### config.mk
export PLATFORM = asap7
export DESIGN_NAME = sipo_deserializer_flat
export DESIGN_NICKNAME = d
export VERILOG_FILES = /design/src/rtl/sipo_deserializer_if.sv /design/src/rtl/sipo_deserializer.sv /design/src/flat_wrapper.sv
export SDC_FILE = /design/constraint.sdc
export NUM_CORES = 1
export LEC_CHECK = 0
export BUFFER_PORTS_ARGS = -buffer_cell BUFx2_ASAP7_75t_R
export CAP_MARGIN = 20
export CORE_MARGIN = 1.5
export CORE_UTILIZATION = 52
export CORNER = TC
export DETAILED_ROUTE_END_ITERATION = 12
export PLACE_DENSITY = 0.79
export SYNTH_ARGS = -nofsm -noshare
export SYNTH_HDL_FRONTEND = slang
export SYNTH_SLANG_ARGS = --single-unit
### constraint.sdc
# times in ps, capacitances in fF
create_clock -name clk -period 460 [get_ports clk]
set_input_delay 69 -clock clk [delete_from_list [all_inputs] [get_ports clk]]
set_output_delay 69 -clock clk [all_outputs]
set_load 0.5 [all_outputs]
### src/rtl/sipo_deserializer_if.sv
// Bus bundle for the serial-in/parallel-out deserializer: serial input side,
// parallel word output with valid/ready handshake, and status signals.
interface sipo_deserializer_if #(
  parameter int WIDTH = 8
);
  localparam int CNT_W = $clog2(WIDTH);

  logic             din;
  logic             din_valid;
  logic             start;
  logic [WIDTH-1:0] dout;
  logic             dout_valid;
  logic             dout_ready;
  logic [CNT_W-1:0] bit_cnt;
  logic             overrun;

  // Producer/consumer side that drives the serial stream and drains words
  modport master (
    output din,
    output din_valid,
    output start,
    output dout_ready,
    input  dout,
    input  dout_valid,
    input  bit_cnt,
    input  overrun
  );

  // Deserializer side
  modport slave (
    input  din,
    input  din_valid,
    input  start,
    input  dout_ready,
    output dout,
    output dout_valid,
    output bit_cnt,
    output overrun
  );
endinterface

### src/rtl/sipo_deserializer.sv
// Serial-in/parallel-out deserializer. Packs a single-bit stream into
// WIDTH-bit words using a bit counter and shift register, and presents each
// completed word through a one-entry holding register with valid/ready.
// A word that completes while the holding register is still occupied and not
// being drained is dropped and flagged with a one-cycle overrun pulse.
module sipo_deserializer #(
  parameter int WIDTH     = 8,
  parameter bit MSB_FIRST = 1'b1
) (
  input logic                clk,
  input logic                rst,
  sipo_deserializer_if.slave bus
);

  localparam int               CNT_W = $clog2(WIDTH);
  localparam logic [CNT_W-1:0] LAST  = CNT_W'(WIDTH - 1);

  logic [WIDTH-1:0] sr_q;
  logic [WIDTH-1:0] sr_next;
  logic [WIDTH-1:0] sr_base;
  logic [WIDTH-1:0] shifted;
  logic [CNT_W-1:0] cnt_q;
  logic [CNT_W-1:0] cnt_next;
  logic [WIDTH-1:0] dout_q;
  logic [WIDTH-1:0] dout_next;
  logic             dout_valid_q;
  logic             dout_valid_next;
  logic             overrun_q;
  logic             overrun_next;
  logic             transfer;
  logic             free;
  logic             complete;

  // Next-state computation for the shifter, counter and holding register
  always_comb begin
    transfer        = dout_valid_q && bus.dout_ready;
    free            = !dout_valid_q || transfer;

    // A start bit shifts into a cleared register so no stale bits survive
    sr_base         = bus.start ? '0 : sr_q;
    if (MSB_FIRST) begin
      shifted = {sr_base[WIDTH-2:0], bus.din};
    end else begin
      shifted = {bus.din, sr_base[WIDTH-1:1]};
    end

    // A start bit is always bit 0, so it can never complete a word
    complete        = bus.din_valid && !bus.start && (cnt_q == LAST);

    sr_next         = sr_q;
    cnt_next        = cnt_q;
    dout_next       = dout_q;
    dout_valid_next = dout_valid_q;
    overrun_next    = 1'b0;

    if (bus.din_valid) begin
      sr_next = shifted;
      if (bus.start) begin
        cnt_next = CNT_W'(1);
      end else if (complete) begin
        cnt_next = '0;
      end else begin
        cnt_next = cnt_q + 1'b1;
      end
    end else if (bus.start) begin
      sr_next  = '0;
      cnt_next = '0;
    end

    if (complete) begin
      if (free) begin
        dout_next       = shifted;
        dout_valid_next = 1'b1;
      end else begin
        overrun_next    = 1'b1;
      end
    end else if (transfer) begin
      dout_valid_next = 1'b0;
    end
  end

  // State registers with synchronous reset that overrides every other input
  always_ff @(posedge clk) begin
    if (rst) begin
      sr_q         <= '0;
      cnt_q        <= '0;
      dout_q       <= '0;
      dout_valid_q <= 1'b0;
      overrun_q    <= 1'b0;
    end else begin
      sr_q         <= sr_next;
      cnt_q        <= cnt_next;
      dout_q       <= dout_next;
      dout_valid_q <= dout_valid_next;
      overrun_q    <= overrun_next;
    end
  end

  assign bus.dout       = dout_q;
  assign bus.dout_valid = dout_valid_q;
  assign bus.bit_cnt    = cnt_q;
  assign bus.overrun    = overrun_q;

endmodule

### src/flat_wrapper.sv
// flat-port wrapper written by rule: the top's interface ports become plain ports
module sipo_deserializer_flat 
#(
  parameter int WIDTH     = 8,
  parameter bit MSB_FIRST = 1'b1
)
  (clk, rst, bus_din, bus_din_valid, bus_start, bus_dout_ready, bus_dout, bus_dout_valid, bus_bit_cnt, bus_overrun);
  sipo_deserializer_if #(.WIDTH(WIDTH)) bus_i ();
  input logic clk;
  input logic rst;
  input wire logic [$bits(bus_i.din)-1:0] bus_din;
  input wire logic [$bits(bus_i.din_valid)-1:0] bus_din_valid;
  input wire logic [$bits(bus_i.start)-1:0] bus_start;
  input wire logic [$bits(bus_i.dout_ready)-1:0] bus_dout_ready;
  output wire logic [$bits(bus_i.dout)-1:0] bus_dout;
  output wire logic [$bits(bus_i.dout_valid)-1:0] bus_dout_valid;
  output wire logic [$bits(bus_i.bit_cnt)-1:0] bus_bit_cnt;
  output wire logic [$bits(bus_i.overrun)-1:0] bus_overrun;
  assign bus_i.din = bus_din;
  assign bus_i.din_valid = bus_din_valid;
  assign bus_i.start = bus_start;
  assign bus_i.dout_ready = bus_dout_ready;
  assign bus_dout = bus_i.dout;
  assign bus_dout_valid = bus_i.dout_valid;
  assign bus_bit_cnt = bus_i.bit_cnt;
  assign bus_overrun = bus_i.overrun;
  sipo_deserializer #(.WIDTH(WIDTH), .MSB_FIRST(MSB_FIRST)) u_core (.clk(clk), .rst(rst), .bus(bus_i));
endmodule
### asap7_excerpts/config.mk
# Some lines of asap7/config.mk
# The design's config.mk overrides what is set with ?=.
export DONT_USE_CELLS          = *x1p*_ASAP7* *xp*_ASAP7*
export DONT_USE_CELLS          += SDF* ICG*
export MIN_ROUTING_LAYER       ?= M2
export MIN_CLK_ROUTING_LAYER   ?= M4
export MAX_ROUTING_LAYER       ?= M7
### asap7_excerpts/tech.lef
# Some lines of asap7/lef/asap7_tech_1x_201209.lef
LAYER M2
  TYPE ROUTING ;
  DIRECTION HORIZONTAL ;
  WIDTH 0.018 ;
  PITCH 0.045 0.036 ;
END M2
LAYER M3
  TYPE ROUTING ;
  DIRECTION VERTICAL ;
  PITCH 0.036 ;
  WIDTH 0.018 ;
END M3
LAYER M4
  TYPE ROUTING ;
  DIRECTION HORIZONTAL ;
  PITCH 0.048 ;
  WIDTH 0.024 ;
END M4
LAYER M5
  TYPE ROUTING ;
  DIRECTION VERTICAL ;
  PITCH 0.048 ;
  WIDTH 0.024 ;
END M5
LAYER M6
  TYPE ROUTING ;
  DIRECTION HORIZONTAL ;
  PITCH 0.064 ;
  WIDTH 0.032 ;
END M6
LAYER M7
  TYPE ROUTING ;
  DIRECTION VERTICAL ;
  PITCH 0.064 ;
  WIDTH 0.032 ;
  TYPE ROUTING ;
  DIRECTION VERTICAL ;
END M7
# Some lines of asap7/lef/asap7sc7p5t_28_R_1x_220121a.lef
SITE asap7sc7p5t
  CLASS CORE ;
  SIZE 0.054 BY 0.270 ;
END asap7sc7p5t
### asap7_excerpts/setRC.tcl
# Some lines of asap7/setRC.tcl
# Resistance in kohm and capacitance in fF, per um of wire. Final timing uses extracted values instead.
set_layer_rc -layer M2 -resistance 4.62311E-02 -capacitance 1.84542E-01
set_layer_rc -layer M3 -resistance 3.63251E-02 -capacitance 1.53955E-01
set_layer_rc -layer M4 -resistance 2.03083E-02 -capacitance 1.89434E-01
set_layer_rc -layer M5 -resistance 1.93005E-02 -capacitance 1.71593E-01
set_layer_rc -layer M6 -resistance 1.18619E-02 -capacitance 1.76146E-01
set_layer_rc -layer M7 -resistance 1.25311E-02 -capacitance 1.47030E-01
set_wire_rc -signal -resistance 3.23151E-02 -capacitance 1.73323E-01
set_wire_rc -clock -resistance 5.13971E-02 -capacitance 1.44549E-01
### asap7_excerpts/cells.lib
/* An excerpt, not the whole library; the values are those that the flow read. Cells: for some kinds
   of gate, the type with the most instances after synthesis of run 1. It also covers part of the
   worst setup path after synthesis of run 1. Delay tables are given for some arcs of that path. Of
   an arc's conditions, only those that set its delay on the path are kept. The other tables are
   samples, cut to their first index points. All files have the units and conditions of the first.
   Other cells, attributes and tables are omitted. */
/* asap7/lib/NLDM/asap7sc7p5t_INVBUF_RVT_TT_nldm_220122.lib.gz */
library (asap7sc7p5t_INVBUF_RVT_TT_nldm_211120) {
  delay_model : table_lookup;
  capacitive_load_unit (1,ff);
  leakage_power_unit : "1pW";
  time_unit : "1ps";
  voltage_unit : "1V";
  input_threshold_pct_fall : 50;
  input_threshold_pct_rise : 50;
  nom_temperature : 25;
  nom_voltage : 0.7;
  output_threshold_pct_fall : 50;
  output_threshold_pct_rise : 50;
  slew_lower_threshold_pct_fall : 10;
  slew_lower_threshold_pct_rise : 10;
  slew_upper_threshold_pct_fall : 90;
  slew_upper_threshold_pct_rise : 90;
  operating_conditions (PVT_0P7V_25C) {
    process : 1;
    temperature : 25;
    voltage : 0.7;
  }
  lu_table_template (delay_template_7x7_x1) {
    variable_1 : input_net_transition;
    variable_2 : total_output_net_capacitance;
  }
  cell (INVx1_ASAP7_75t_R) {
    area : 0.04374;
    leakage_power () {
      value : 51.1588;
    }
    pin (Y) {
      direction : output;
      function : "!A";
      max_capacitance : 46.08;
    }
    pin (A) {
      direction : input;
      capacitance : 0.619928;
    }
  }
  cell (INVx3_ASAP7_75t_R) {
    area : 0.0729;
    pin (Y) {
      direction : output;
      function : "!A";
      max_capacitance : 92.16;
      timing () {
        related_pin : "A";
        timing_sense : negative_unate;
        timing_type : combinational;
        cell_fall (delay_template_7x7_x1) {
          index_1 ("5, 10, 20, 40, 80, 160, 320");
          index_2 ("1.44, 2.88, 5.76, 11.52, 23.04, 46.08, 92.16");
          values ( \
            "5.02483, 6.60537, 9.76791, 16.0529, 28.5313, 53.49, 103.442", \
            "6.43062, 8.34563, 11.4836, 17.7814, 30.2874, 55.1746, 105.261", \
            "8.38607, 10.9878, 14.9703, 21.4408, 33.7908, 58.6813, 108.671", \
            "10.9016, 14.5221, 19.9901, 28.1584, 40.9919, 65.9456, 115.663", \
            "14.0775, 19.1248, 26.7309, 38.0251, 54.6368, 79.9239, 129.536", \
            "18.0532, 24.9279, 35.4328, 51.2369, 74.2073, 107.778, 158.647", \
            "22.4354, 31.8208, 46.311, 68.1924, 99.9926, 145.174, 213.178" \
          );
        }
      }
    }
    pin (A) {
      direction : input;
      capacitance : 1.76686;
    }
  }
}
/* asap7/lib/NLDM/asap7sc7p5t_OA_RVT_TT_nldm_211120.lib.gz */
library (asap7sc7p5t_OA_RVT_TT_nldm_211120) {
  lu_table_template (delay_template_7x7_x1) {
    variable_1 : input_net_transition;
    variable_2 : total_output_net_capacitance;
  }
  cell (OAI21x1_ASAP7_75t_R) {
    area : 0.11664;
    leakage_power () {
      value : 140.085;
    }
    pin (Y) {
      direction : output;
      function : "(!A1 * !A2) + (!B)";
      max_capacitance : 46.08;
      timing () {
        related_pin : "B";
        timing_sense : negative_unate;
        timing_type : combinational;
        when : "(!A1 * A2)";
        cell_rise (delay_template_7x7_x1) {
          index_1 ("5, 10, 20, 40, 80, 160, 320");
          index_2 ("0.72, 1.44, 2.88, 5.76, 11.52, 23.04, 46.08");
          values ( \
            "5.88369, 7.38164, 10.3578, 16.1743, 27.6714, 50.6539, 96.2304", \
            "7.60253, 9.22537, 12.1412, 17.976, 29.5605, 52.441, 97.9558", \
            "10.0604, 12.2765, 15.8883, 21.7398, 33.3176, 56.1454, 101.611", \
            "13.3827, 16.5399, 21.5145, 29.0774, 40.9278, 63.4128, 109.339", \
            "17.9001, 22.2885, 29.1687, 39.7426, 55.1024, 79.0053, 123.973", \
            "23.9921, 30.0369, 39.4875, 54.3169, 75.889, 107.361, 154.853", \
            "32.6278, 40.5544, 53.4187, 73.6242, 103.975, 147.918, 211.22" \
          );
        }
      }
    }
    pin (A1) {
      direction : input;
      capacitance : 1.1124;
    }
    pin (A2) {
      direction : input;
      capacitance : 0.952497;
    }
    pin (B) {
      direction : input;
      capacitance : 1.25069;
    }
  }
}
/* asap7/lib/NLDM/asap7sc7p5t_SEQ_RVT_TT_nldm_220123.lib */
library (asap7sc7p5t_SEQ_RVT_TT_nldm_220123) {
  power_lut_template (passive_power_template_7x1) {
    variable_1 : input_transition_time;
  }
  cell (DFFHQNx1_ASAP7_75t_R) {
    area : 0.2916;
    leakage_power () {
      value : 229.737;
    }
    pin (QN) {
      direction : output;
      function : "IQN";
      max_capacitance : 46.08;
    }
    pin (CLK) {
      direction : input;
      capacitance : 0.474736;
      internal_power () {
        when : "(!D * !QN)";
        fall_power (passive_power_template_7x1) {
          index_1 ("5, 10, 20");
          values ( \
            "0.573837, 0.570405, 0.564506" \
          );
        }
      }
    }
    pin (D) {
      direction : input;
      capacitance : 0.558822;
    }
    ff (IQN,IQNN) {
      clocked_on : "CLK";
      next_state : "!D";
    }
  }
}
/* asap7/lib/NLDM/asap7sc7p5t_SIMPLE_RVT_TT_nldm_211120.lib.gz */
library (asap7sc7p5t_SIMPLE_RVT_TT_nldm_211120) {
  cell (NAND2x1_ASAP7_75t_R) {
    area : 0.08748;
    leakage_power () {
      value : 91.2355;
    }
    pin (Y) {
      direction : output;
      function : "(!A) + (!B)";
      max_capacitance : 46.08;
    }
    pin (A) {
      direction : input;
      capacitance : 0.990183;
    }
    pin (B) {
      direction : input;
      capacitance : 0.990331;
    }
  }
  cell (OR5x1_ASAP7_75t_R) {
    area : 0.11664;
    leakage_power () {
      value : 76.8221;
    }
    pin (Y) {
      direction : output;
      function : "(A) + (B) + (C) + (D) + (E)";
      max_capacitance : 46.08;
    }
    pin (A) {
      direction : input;
      capacitance : 0.516661;
    }
    pin (B) {
      direction : input;
      capacitance : 0.469667;
    }
    pin (C) {
      direction : input;
      capacitance : 0.468006;
    }
    pin (D) {
      direction : input;
      capacitance : 0.468636;
    }
    pin (E) {
      direction : input;
      capacitance : 0.505944;
    }
  }
}
# ---- Cells and area after synthesis of run 1, for the excerpt's cell types
# lib_cell n area_um2
set synth_cell_usage {}
lappend synth_cell_usage {DFFHQNx1 20 5.832}
lappend synth_cell_usage {INVx1 20 0.875}
lappend synth_cell_usage {OAI21x1 8 0.933}
lappend synth_cell_usage {OR5x1 8 0.933}
lappend synth_cell_usage {NAND2x1 7 0.612}
lappend synth_cell_usage {INVx3 1 0.073}
lappend synth_cell_usage {{other types (11)} 34 3.280}
lappend synth_cell_usage {{all cells} 98 12.539}

# ---- Worst setup path after synthesis of run 1, arc by arc
# OpenSTA, ideal clock, no wires.
dict set report synth_launch {
  kind {input port to flip-flop}
  port_arrival_ps 69.0
}
# lib_cell pins edge_in_out in_slew_ps fanout load_cap_fF cell_delay_ps t_out_ps
set synth_arcs {}
lappend synth_arcs {INVx3 A->Y rise->fall 0.0 6 4.07 6.2 75.2}
lappend synth_arcs {OR5x1 E->Y fall->fall 9.9 2 1.64 52.1 127.2}
lappend synth_arcs {BUFx3 A->Y fall->fall 23.1 10 5.61 28.8 156.0}
lappend synth_arcs {OR5x1 E->Y fall->fall 17.3 1 1.25 51.3 207.3}
lappend synth_arcs {OAI21x1 B->Y fall->rise 20.3 1 0.56 9.6 216.9}
dict set report synth_path_end {
  arrival_time_ps 216.9
  required_time_ps 440.1
  slack_ps 223.2
}

==> metrics.yaml, run 1 <==
m3_length_um: 90
num_io_pins: 19
endpoint_kind: "flop"
max_slew_margin_pct: 71.65
final_util_pct: 65.82
layout-drive-gt1-share_pct: 33.33
floorplan.initialDensity_pct: 56.21
fin_crit_sh_pct: 60.57
grtUsageTotal_pct: 4.294
place_hpwl_um: 155.1
maxCapViolCount: 0
drtPass1Iterations: 2
required_ps: 493
fin_tns_setup_ps: 0
die_height_um: 7.910
critical_path.max_stage_delay_ps: 79
critPathMaxFanout: 14
fillerInstances: 123
powerDensity_nw_per_um2: 5461
yosysSeqAreaShare_pct: 46.51
drt-vias-per-instance: 5.493
synth_compound_area_share_pct: 17.44
worst_hold_path_type: "primary input to flop"
fmax_mhz: 3589
place.gp.congestion: 0.5054
synthCells: 98
worstSetupPathType: "primary input to flop"
port_buffers: 18
path_cells: "BUFx2 -> INVx3 -> OR5x1 -> NOR2x1 -> OA211x2"
dp.cells: 145
setup_ws_ps: 181.4
ys.warnings.count: 1
grt_max_degree: 21
cp_top_family: "simple AND/OR/NAND/NOR gates"
path_clk_slew_ps: 31
fin_skew_ps: 4.064
hold_violations: 0
synthToLayoutAreaGrowth_pct: 17.09
critPathBufInv: 2
clk_latency_ps: 46
drcViolationCount: 0
chipWidth_um: 7.910
instances_no_fill: 148
overflow: 0
crit_path_start_kind: "primary input"
ir_drop_uv: 2554
cts_tree: "done"
setup_viol: 0
avgSynthCellArea_sq_um: 0.1279
cts-root-buf: "BUFx2"
drt_wl_total_um: 197
grt_pass1_wl_um: 333
hold_buffers: 0
synth_simple_gate_area_share_pct: 24.19
diodes: 0
cts_setup_buffers: 0
postCtsResizedCells: 0
ys_ff_latch: 20
rows: 17
wl_m4_um: 14
synth_nets: 104
worst_slew_pin_slew_ps: 90.73
rsz0062_at_grt: "false"
synth_fa_ha_area_share_pct: 0
die_area_sq_um: 62.57
yosysUniqueCellTypes: 17
wl_per_cell_um: 1.331
p_leak_uw: 0.01330
synth_comb_area_leader: "simple AND/OR/NAND/NOR gates"
grt_pass1_vias: 803
fin_crit_ps: 278.6
clock-sinks: 20
nNetsFinal: 122
fp.coreArea_sq_um: 22.31
drt-m2-wl_um: 83
drt.antenna.violating_nets: 0
cpMaxStageDelayCell: "OR5x1"
worstPathArrival_ps: 311
drt_iter0_drc: 45
cts_max_level: 1
status: "finished, final reports clean"
synth_area_sq_um: 12.54
cts_buffers: 3
place_ws_ps: 128.1
clk_path_buf_depth: 2
synth_xor_area_share_pct: 1.279
vias: 813
top_layer_used: "M5"
drv_slew: 0
## worst paths after layout
kind         slack, ps  cells after the start                 end             startpoint
max                181                      5  u_core.bus.dout[0]          bus_din_valid
min                 47                      3      u_core.sr_q[0]                bus_din
max reg2reg        195                      3  u_core.bus.dout[0]  u_core.bus.bit_cnt[0]
min reg2reg         66                      2  u_core.bus.dout[7]         u_core.sr_q[6]
## cells in the final DEF, fill, tap and decap left out, types with 3 or more instances in the layout
cell / n
OA211x2: 7
OR3x1: 5
AOI21x1: 3
BUFx2: 21
OR5x1: 8
INVx1: 20
OR2x2: 7
DFFHQNx1: 20
OAI21x1: 8
NOR2x1: 3
NAND2x1: 7
## per-stage QoR
stage / hold slack, ps / area [sq um] / total power, uW
floorplan: 64.67 / 12.54 / 59.52
global placement: 67.34 / 14.46 / 60.85
detailed placement: 66.07 / 14.46 / 60.99
CTS: 46.74 / 14.68 / 80.30
global route: 45.15 / 14.68 / 82.88
finish: 47.36 / 14.68 / 80.18
## worst reg2reg max path, delay by kind of cell, from the launching register on
kind / cells / stage delay [ps]
AND/OR/NAND/NOR: 2 / 137
flip-flops: 1 / 73
AO/OA/AOI/OAI: 1 / 43
## sequential cells by signal, indices dropped and copies added, names as in the netlist
name and flops:
u_core.bus.dout 8, u_core.bus.overrun 1, u_core.bus.dout_valid 1, u_core.sr_q 7
u_core.bus.bit_cnt 3
## layout make-up
class                      instances  area [sq um]  area share (%)
clock buffer                       3        0.2187           1.490
inverter                          21        0.9477           6.455
multi-input combinational         52         5.380           36.64
sequential                        20         5.832           39.72
tap                               34        0.9914           6.753
timing repair buffer              18         1.312           8.937
## per-layer routing
metal  global-route usage [%]  vias to the layer above
M1                          -                      356
M2                      8.475                      410
M3                      8.381                       35
M4                      2.116                       12
M5                      2.082                        0
M6                          0                        0
M7                          0                        -
## cell families after synthesis
family,count (synthesis)
compound gates,19
flops,20
buf+inv,26
xor+xnor,1
simple gates,32
## where the power goes
group          internal [uW]  leakage, uW  switching, uW
Sequential              52.0      0.00441          0.875
Clock                   6.84     0.000205           14.6
Combinational           2.21      0.00869           3.60
## synth_stat cells
cell type	number	share of area [%]
OR3x1	5	3.5
AO21x1	1	0.70
OAI21x1	8	7.4
OR5x1	8	7.4
XNOR2x2	1	1.3
BUFx3	1	0.70
AND2x2	1	0.70
INVx1	20	7.0
INVx3	1	0.58
DFFHQNx1	20	47
OA211x2	7	6.5
NAND2x1	7	4.9
AOI21x1	3	2.8
BUFx2	4	2.3
NOR2x1	3	2.1
AND3x1	1	0.70
OR2x2	7	4.9
Power figures use the tool's default switching activity.
==> run 2: changes to the inputs <==
ABC_AREA = 1   (was not set)
PLACE_DENSITY = 0.78   (was 0.79)
clock period = 260 ps   (was 460 ps; I/O delays follow)
==> metrics.yaml, run 2 <==
grt_pass1_wl_um: 379  # was 333 um
worstPathArrival_ps: 246  # was 311 ps
placed_cell_area_sq_um: 16.52  # was 14.46 sq um
ir_drop_uv: 3937  # was 2554 uV
fin_crit_ps: 210.3
port_buffers: 18  # unchanged
cp_top_family: "simple AND/OR/NAND/NOR gates"  # unchanged
avgSynthCellArea_sq_um: 0.1365  # was 0.1279 sq um
fin_tns_setup_ps: 0  # unchanged
worst_hold_path_type: "primary input to flop"  # unchanged
critical_path.max_stage_delay_ps: 78  # was 79 ps
ys.flop_type: "DFFHQNx1"  # unchanged
critPathMaxFanout: 15  # was 14
synth_nets: 116  # was 104
setup_viol: 0  # unchanged
drt_wl_total_um: 207  # was 197 um
synth_area_leader_cell: "DFFHQNx1"  # unchanged
yosysUniqueCellTypes: 24  # was 17
cpMaxStageDelayCell: "DFFHQNx1"  # was OR5x1
endpoint_kind: "flop"  # unchanged
clk_path_buf_depth: 2  # unchanged
p_leak_uw: 0.01512  # was 0.01330 uW
vias: 860  # was 813
overflow: 0  # unchanged
synth_xor_area_share_pct: 0  # was 1.279%
worstSetupPathType: "flop to flop"  # was primary input to flop
crit_path_start_kind: "flop"  # was primary input
cts_setup_buffers: 0  # unchanged
die_height_um: 8.373  # was 7.910 um
fillerInstances: 160  # was 123
synthToLayoutAreaGrowth_pct: 12.24  # was 17.09%
cts_max_level: 1  # unchanged
synthTopCellsByCount: "DFFHQNx1 (20), INVx1 (20), OA21x2 (10)"  # was DFFHQNx1 (20), INVx1 (20), OAI21x1 (8), OR5x1 (8)
ys_ff_latch: 20  # unchanged
status: "finished, final reports clean"  # unchanged
path_clk_slew_ps: 35  # was 31 ps
layout_common_cells: "BUFx2 (21), INVx1 (20), DFFHQNx1 (20), OA21x2 (10), NOR2x1 (9)"  # was BUFx2 (21), INVx1 (20), DFFHQNx1 (20), OR5x1 (8), OAI21x1 (8)
hold_buffers: 0  # unchanged
register_area_sq_um: 5.832  # unchanged
synth_simple_gate_area_share_pct: 29.51  # was 24.19%
min_from: "rst"  # was bus_din
r2r_slack_ps: 50  # was 195 ps
place.gp.congestion: 0.4862  # was 0.5054
drtPass1Iterations: 3  # was 2
endpoint: "u_core.bus.dout[6]"  # was u_core.bus.dout[0]
hold_violations: 0  # unchanged
path_cells: "NOR3x1 -> NAND3x2 -> OAI21x1 -> NOR2x2"  # was BUFx2 -> INVx3 -> OR5x1 -> NOR2x1 -> OA211x2
yosys.area.top_type_share_pct: 38.83  # was 46.51%
diodes: 0  # unchanged
powerDensity_nw_per_um2: 9302  # was 5461 nW/um^2
largest_reg_flops: 8  # unchanged
fmax_mhz: 4754
drt_iter0_drc: 12  # was 45
place_hpwl_um: 170  # was 155.1 um
wl_per_cell_um: 1.247  # was 1.331 um
dp.cells: 162  # was 145
fin_skew_ps: 3.883  # was 4.064 ps
synthCells: 110  # was 98
synth_fa_ha_area_share_pct: 0  # unchanged
drt.antenna.violating_nets: 0  # unchanged
drv_slew: 0  # unchanged
fp.coreArea_sq_um: 27.43  # was 22.31 sq um
cts_buffers: 3  # unchanged
chipWidth_um: 8.373  # was 7.910 um
async_flop_share_pct: 0  # unchanged
reg2reg_to: "u_core.bus.dout[6]"  # was u_core.bus.dout[0]
wl_m4_um: 22  # was 14 um
cts-root-buf: "BUFx2"  # unchanged
m3_length_um: 92  # was 90 um
drcViolationCount: 0  # unchanged
nNetsFinal: 135  # was 122
clock-sinks: 20  # unchanged
drt-vias-per-instance: 5.181  # was 5.493
synth_compound_area_share_pct: 18.35  # was 17.44%
instances_no_fill: 166  # was 148
ys.warnings.count: 1  # unchanged
worst_slew_pin_slew_ps: 81.06  # was 90.73 ps
clk_latency_ps: 47  # was 46 ps
grt_pass1_vias: 863  # was 803
fin_crit_sh_pct: 80.90
postLayoutCellArea_sq_um: 16.85  # was 14.68 sq um
ys_top_cells_by_area: "DFFHQNx1 (39%), NOR2x2 (7.8%), OA21x2 (6.8%)"  # was DFFHQNx1 (47%), OAI21x1 (7.4%), OR5x1 (7.4%)
cp-startpoint: "u_core.bus.bit_cnt[1]"  # was bus_din_valid
yosysSeqAreaShare_pct: 38.83  # was 46.51%
reg2regPathDepth: 4  # was 3
postCtsResizedCells: 0  # unchanged
rows: 19  # was 17
maxCapViolCount: 0  # unchanged
multiInputGateArea_sq_um: 7.188  # was 5.380 sq um
max_slew_margin_pct: 74.67  # was 71.65%
layout-drive-gt1-share_pct: 42.97  # was 33.33%
worst_r2r_startpoint: "u_core.bus.bit_cnt[1]"  # was u_core.bus.bit_cnt[0]
critPathBufInv: 0  # was 2
grt_max_degree: 18  # was 21
final_common_cell: "BUFx2"  # unchanged
required_ps: 295  # was 493 ps
path_depth: 4  # was 5
floorplan.initialDensity_pct: 54.76  # was 56.21%
drt-m2-wl_um: 86  # was 83 um
rsz0062_at_grt: "false"  # unchanged
num_io_pins: 19  # unchanged
synth_comb_area_leader: "simple AND/OR/NAND/NOR gates"  # unchanged
die_area_sq_um: 70.11  # was 62.57 sq um
cts_tree: "done"  # unchanged
grtUsageTotal_pct: 4.161  # was 4.294%
synth_area_sq_um: 15.02  # was 12.54 sq um
[run 2: cells by family (layout without fill, tap and decap cells)]
kind of cell / after synthesis / in the layout
buffers and inverters: 26 / 44
AO/OA/AOI/OAI: 25 / 25
AND/OR/NAND/NOR: 39 / 39
flip-flops: 20 / 20
[run 2: layer usage]
| metal | share of wire [%] | global-route usage [%] | up-vias |
|---|---|---|---|
| M4 | 11 | 1.788 | 11 |
| M1 | - | - | 373 |
| M3 | 44 | 7.467 | 43 |
| M2 | 42 | 10.00 | 433 |
| M6 | 0 | 0 | 0 |
| M7 | 0 | 0 | - |
| M5 | 2.4 | 1.151 | 0 |
[run 2: area by class of cell]
class                   count  area share (%)
inverters                  22           6.401
multi-input cells          64           42.65
clock buffers               4           1.990
flip-flops and latches     20           34.60
repair buffers             18           7.785
well taps                  38           6.574
[run 2: per-stage QoR]
step	hold slack, ps	setup WS [ps]	util, %	total power (uW)
6_report	3.377	49.67	61.46	156.8
5_1_grt	3.426	40.53	61.46	160.0
4_1_cts	4.137	50.58	61.46	157.0
3_5_place_dp	60.61	46.51	60.23	113.4
3_3_place_gp	60.26	48.96	60.23	113.3
2_1_floorplan	33.71	64.32	-	112.5
[run 2: worst min-delay path by stage]
| stage | endpoint | cells past startpoint |
|---|---|---|
| final | u_core.bus.bit_cnt[2] | 2 |
| after global routing | u_core.bus.bit_cnt[2] | 2 |
| after CTS | u_core.bus.dout[1] | 2 |
| after detailed placement | u_core.bus.dout[1] | 2 |
| after global placement | u_core.bus.bit_cnt[2] | 2 |
| after floorplan | u_core.bus.bit_cnt[2] | 1 |
[run 2: worst register-to-register path, stage by stage, from the launching register on]
cell and delay [ps]:
DFFHQNx1 78, NOR3x1 33, NAND3x2 47, OAI21x1 28, NOR2x2 13
[run 2: report_power, final]
group / leakage [uW] / total [uW] / internal [uW] / switching [uW]
clock network: 0.000341 / 47.5 / 18.9 / 28.6
registers: 0.00441 / 93.3 / 92.0 / 1.33
logic: 0.0104 / 16.0 / 6.16 / 9.79
==> run 3: changes to the inputs <==
ABC_AREA = 0   (was 1)
PLACE_DENSITY = 0.79   (was 0.78)
clock period = 205 ps   (was 260 ps; I/O delays follow)
==> metrics.yaml, run 3 (synthesis results as in run 1) <==
final_util_pct: 70.78  # was 61.46%
place_ws_ps: -15.36  # was 46.51 ps
min_from: "bus_din"  # was rst
setup_ws_ps: 2.338  # was 49.67 ps
comb_power_share_pct: 9.1  # was 10.2%
chipWidth_um: 7.910  # was 8.373 um
crit_path_start_kind: "flop"  # unchanged
placed_cell_area_sq_um: 15.25  # was 16.52 sq um
overflow: 0  # unchanged
sequentialPowerShare_pct: 64.4  # was 59.5%
switching_share_pct: 24.15  # was 25.33%
powerDensity_nw_per_um2: 11650  # was 9302 nW/um^2
drt.antenna.violating_nets: 0  # unchanged
cts_max_level: 1  # unchanged
die_height_um: 7.910  # was 8.373 um
port_buffers: 18  # unchanged
grt_pass1_vias: 873  # was 863
place.gp.congestion: 0.5178  # was 0.4862
grt_pass1_wl_um: 367  # was 379 um
nNetsFinal: 134  # was 135
cts_tree: "done"  # unchanged
cts_buffers: 3  # unchanged
floorplan.initialDensity_pct: 56.21  # was 54.76%
power_uw: 184.0  # was 156.8 uW
rows: 17  # was 19
diodes: 0  # unchanged
p_clk_share_pct: 26.5  # was 30.3%
clk_latency_ps: 45  # was 47 ps
drcViolationCount: 0  # unchanged
num_io_pins: 19  # unchanged
die_area_sq_um: 62.57  # was 70.11 sq um
final_common_cell: "BUFx2"  # unchanged
drt_wl_total_um: 214  # was 207 um
p_leak_uw: 0.01515  # was 0.01512 uW
drv_slew: 0  # unchanged
fin_crit_sh_pct: 98.86  # was 80.90%
fillerInstances: 121  # was 160
fin_skew_ps: 2.952  # was 3.883 ps
fin_tns_setup_ps: 0  # unchanged
fp.coreArea_sq_um: 22.31  # was 27.43 sq um
max_slew_margin_pct: 80.89  # was 74.67%
grtUsageTotal_pct: 4.509  # was 4.161%
power.internal_uw: 139.5  # was 117.1 uW
ir_drop_uv: 5143  # was 3937 uV
hold_buffers: 0  # unchanged
wl_per_cell_um: 1.338  # was 1.247 um
required_ps: 241  # was 295 ps
setup_viol: 0  # unchanged
path_clk_slew_ps: 32  # was 35 ps
maxCapViolCount: 0  # unchanged
drt_iter0_drc: 16  # was 12
rsz0062_at_grt: "true"  # was false
worstSetupPathType: "flop to flop"  # unchanged
worst_hold_path_type: "primary input to flop"  # unchanged
fmax_mhz: 4934  # was 4754 MHz
status: "finished, final reports clean"  # unchanged
worstPathArrival_ps: 238  # was 246 ps
hold_violations: 0  # unchanged
drtPass1Iterations: 4  # was 3
drt-vias-per-instance: 5.719  # was 5.181
cts-root-buf: "BUFx2"  # unchanged
place_hpwl_um: 161.3  # was 170 um
p_sw_uw: 44.42  # was 39.71 uW
largest_reg_flops: 8  # unchanged
synthToLayoutAreaGrowth_pct: 25.93  # was 12.24%
clk_path_buf_depth: 2  # unchanged
endpoint_kind: "flop"  # unchanged
grt_max_degree: 14  # was 18
cp-startpoint: "u_core.bus.bit_cnt[2]"  # was u_core.bus.bit_cnt[1]
worst_slew_pin_slew_ps: 61.16  # was 81.06 ps
critPathMaxFanout: 5  # was 15
layout-drive-gt1-share_pct: 40.48  # was 42.97%
fin_crit_ps: 202.7  # was 210.3 ps
postLayoutCellArea_sq_um: 15.79  # was 16.85 sq um
layout_common_cells: "BUFx2 (21), DFFHQNx1 (20), INVx1 (19), BUFx3 (11)"  # was BUFx2 (21), INVx1 (20), DFFHQNx1 (20), OA21x2 (10), NOR2x1 (9)
clock-sinks: 20  # unchanged
worst_r2r_startpoint: "u_core.bus.bit_cnt[2]"  # was u_core.bus.bit_cnt[1]
vias: 915  # was 860
[run 3: cell types whose count changed in the layout (fill, tap and decap cells not counted), sizes merged, moves of 2 or more]
cell   before  now
OR3         2    5
NAND2       4    7
AO22        3    0
OA21       10    0
NOR2       17    3
OR2         1    7
NAND3       2    0
AND2       10    1
OR5         0    9
OA211       0    7
BUF        22   32
[run 3: timing repair]
action                                  4_1_cts  5_1_grt
gates resized for setup                       1        1
setup buffers                                 0        2
pin swaps                                     2        7
endpoints found under the setup margin        8        8
gates cloned                                  1        0
[run 3: area by class of cell]
cell class	count	area, sq um	area share (%)
multi-input combinational	53	5.511	34.90
tap	34	0.9914	6.279
inverter	21	0.9623	6.094
clock buffer	3	0.2187	1.385
sequential	20	5.832	36.93
timing repair buffer	29	2.274	14.40
[run 3: power groups by stage]
stage          clock network (uW)  registers [uW]  logic (uW)
6_report                     48.7             118        16.8
5_1_grt                      52.2             119        17.8
4_1_cts                      49.4             118        16.2
3_5_place_dp                    0             123        15.9
3_3_place_gp                    0             123        15.8
2_1_floorplan                   0             123        10.1
[run 3: path summary, 6_finish.rpt]
| check | to | slack [ps] | cells past startpoint |
|---|---|---|---|
| max | u_core.bus.dout[2] | 2 | 3 |
| min | u_core.sr_q[0] | 7 | 3 |
| max reg2reg | u_core.bus.dout[2] | 2 | 3 |
| min reg2reg | u_core.bus.dout[2] | 66 | 2 |
[run 3: metal layers]
metal  global-route usage (%)  wire length, um  vias to the layer above
M1                          -                -                      384
M7                          0                0                        -
M4                      2.184               18                       11
M6                          0                0                        0
M5                      1.457               10                        0
M3                      8.743               99                       46
M2                      9.642               86                      474
[run 3: critical path, stage by stage (launching register included)]
cell	delay (ps)
DFFHQNx1	63
OR5x1	64
OR5x1	55
OAI21x1	10
[run 3: metrics by stage]
step	hold WS [ps]	cells
6_report	7.307	160
5_1_grt	6.792	160
4_1_cts	6.961	158
3_5_place_dp	62.07	154
3_3_place_gp	61.31	154
2_1_floorplan	40.75	98
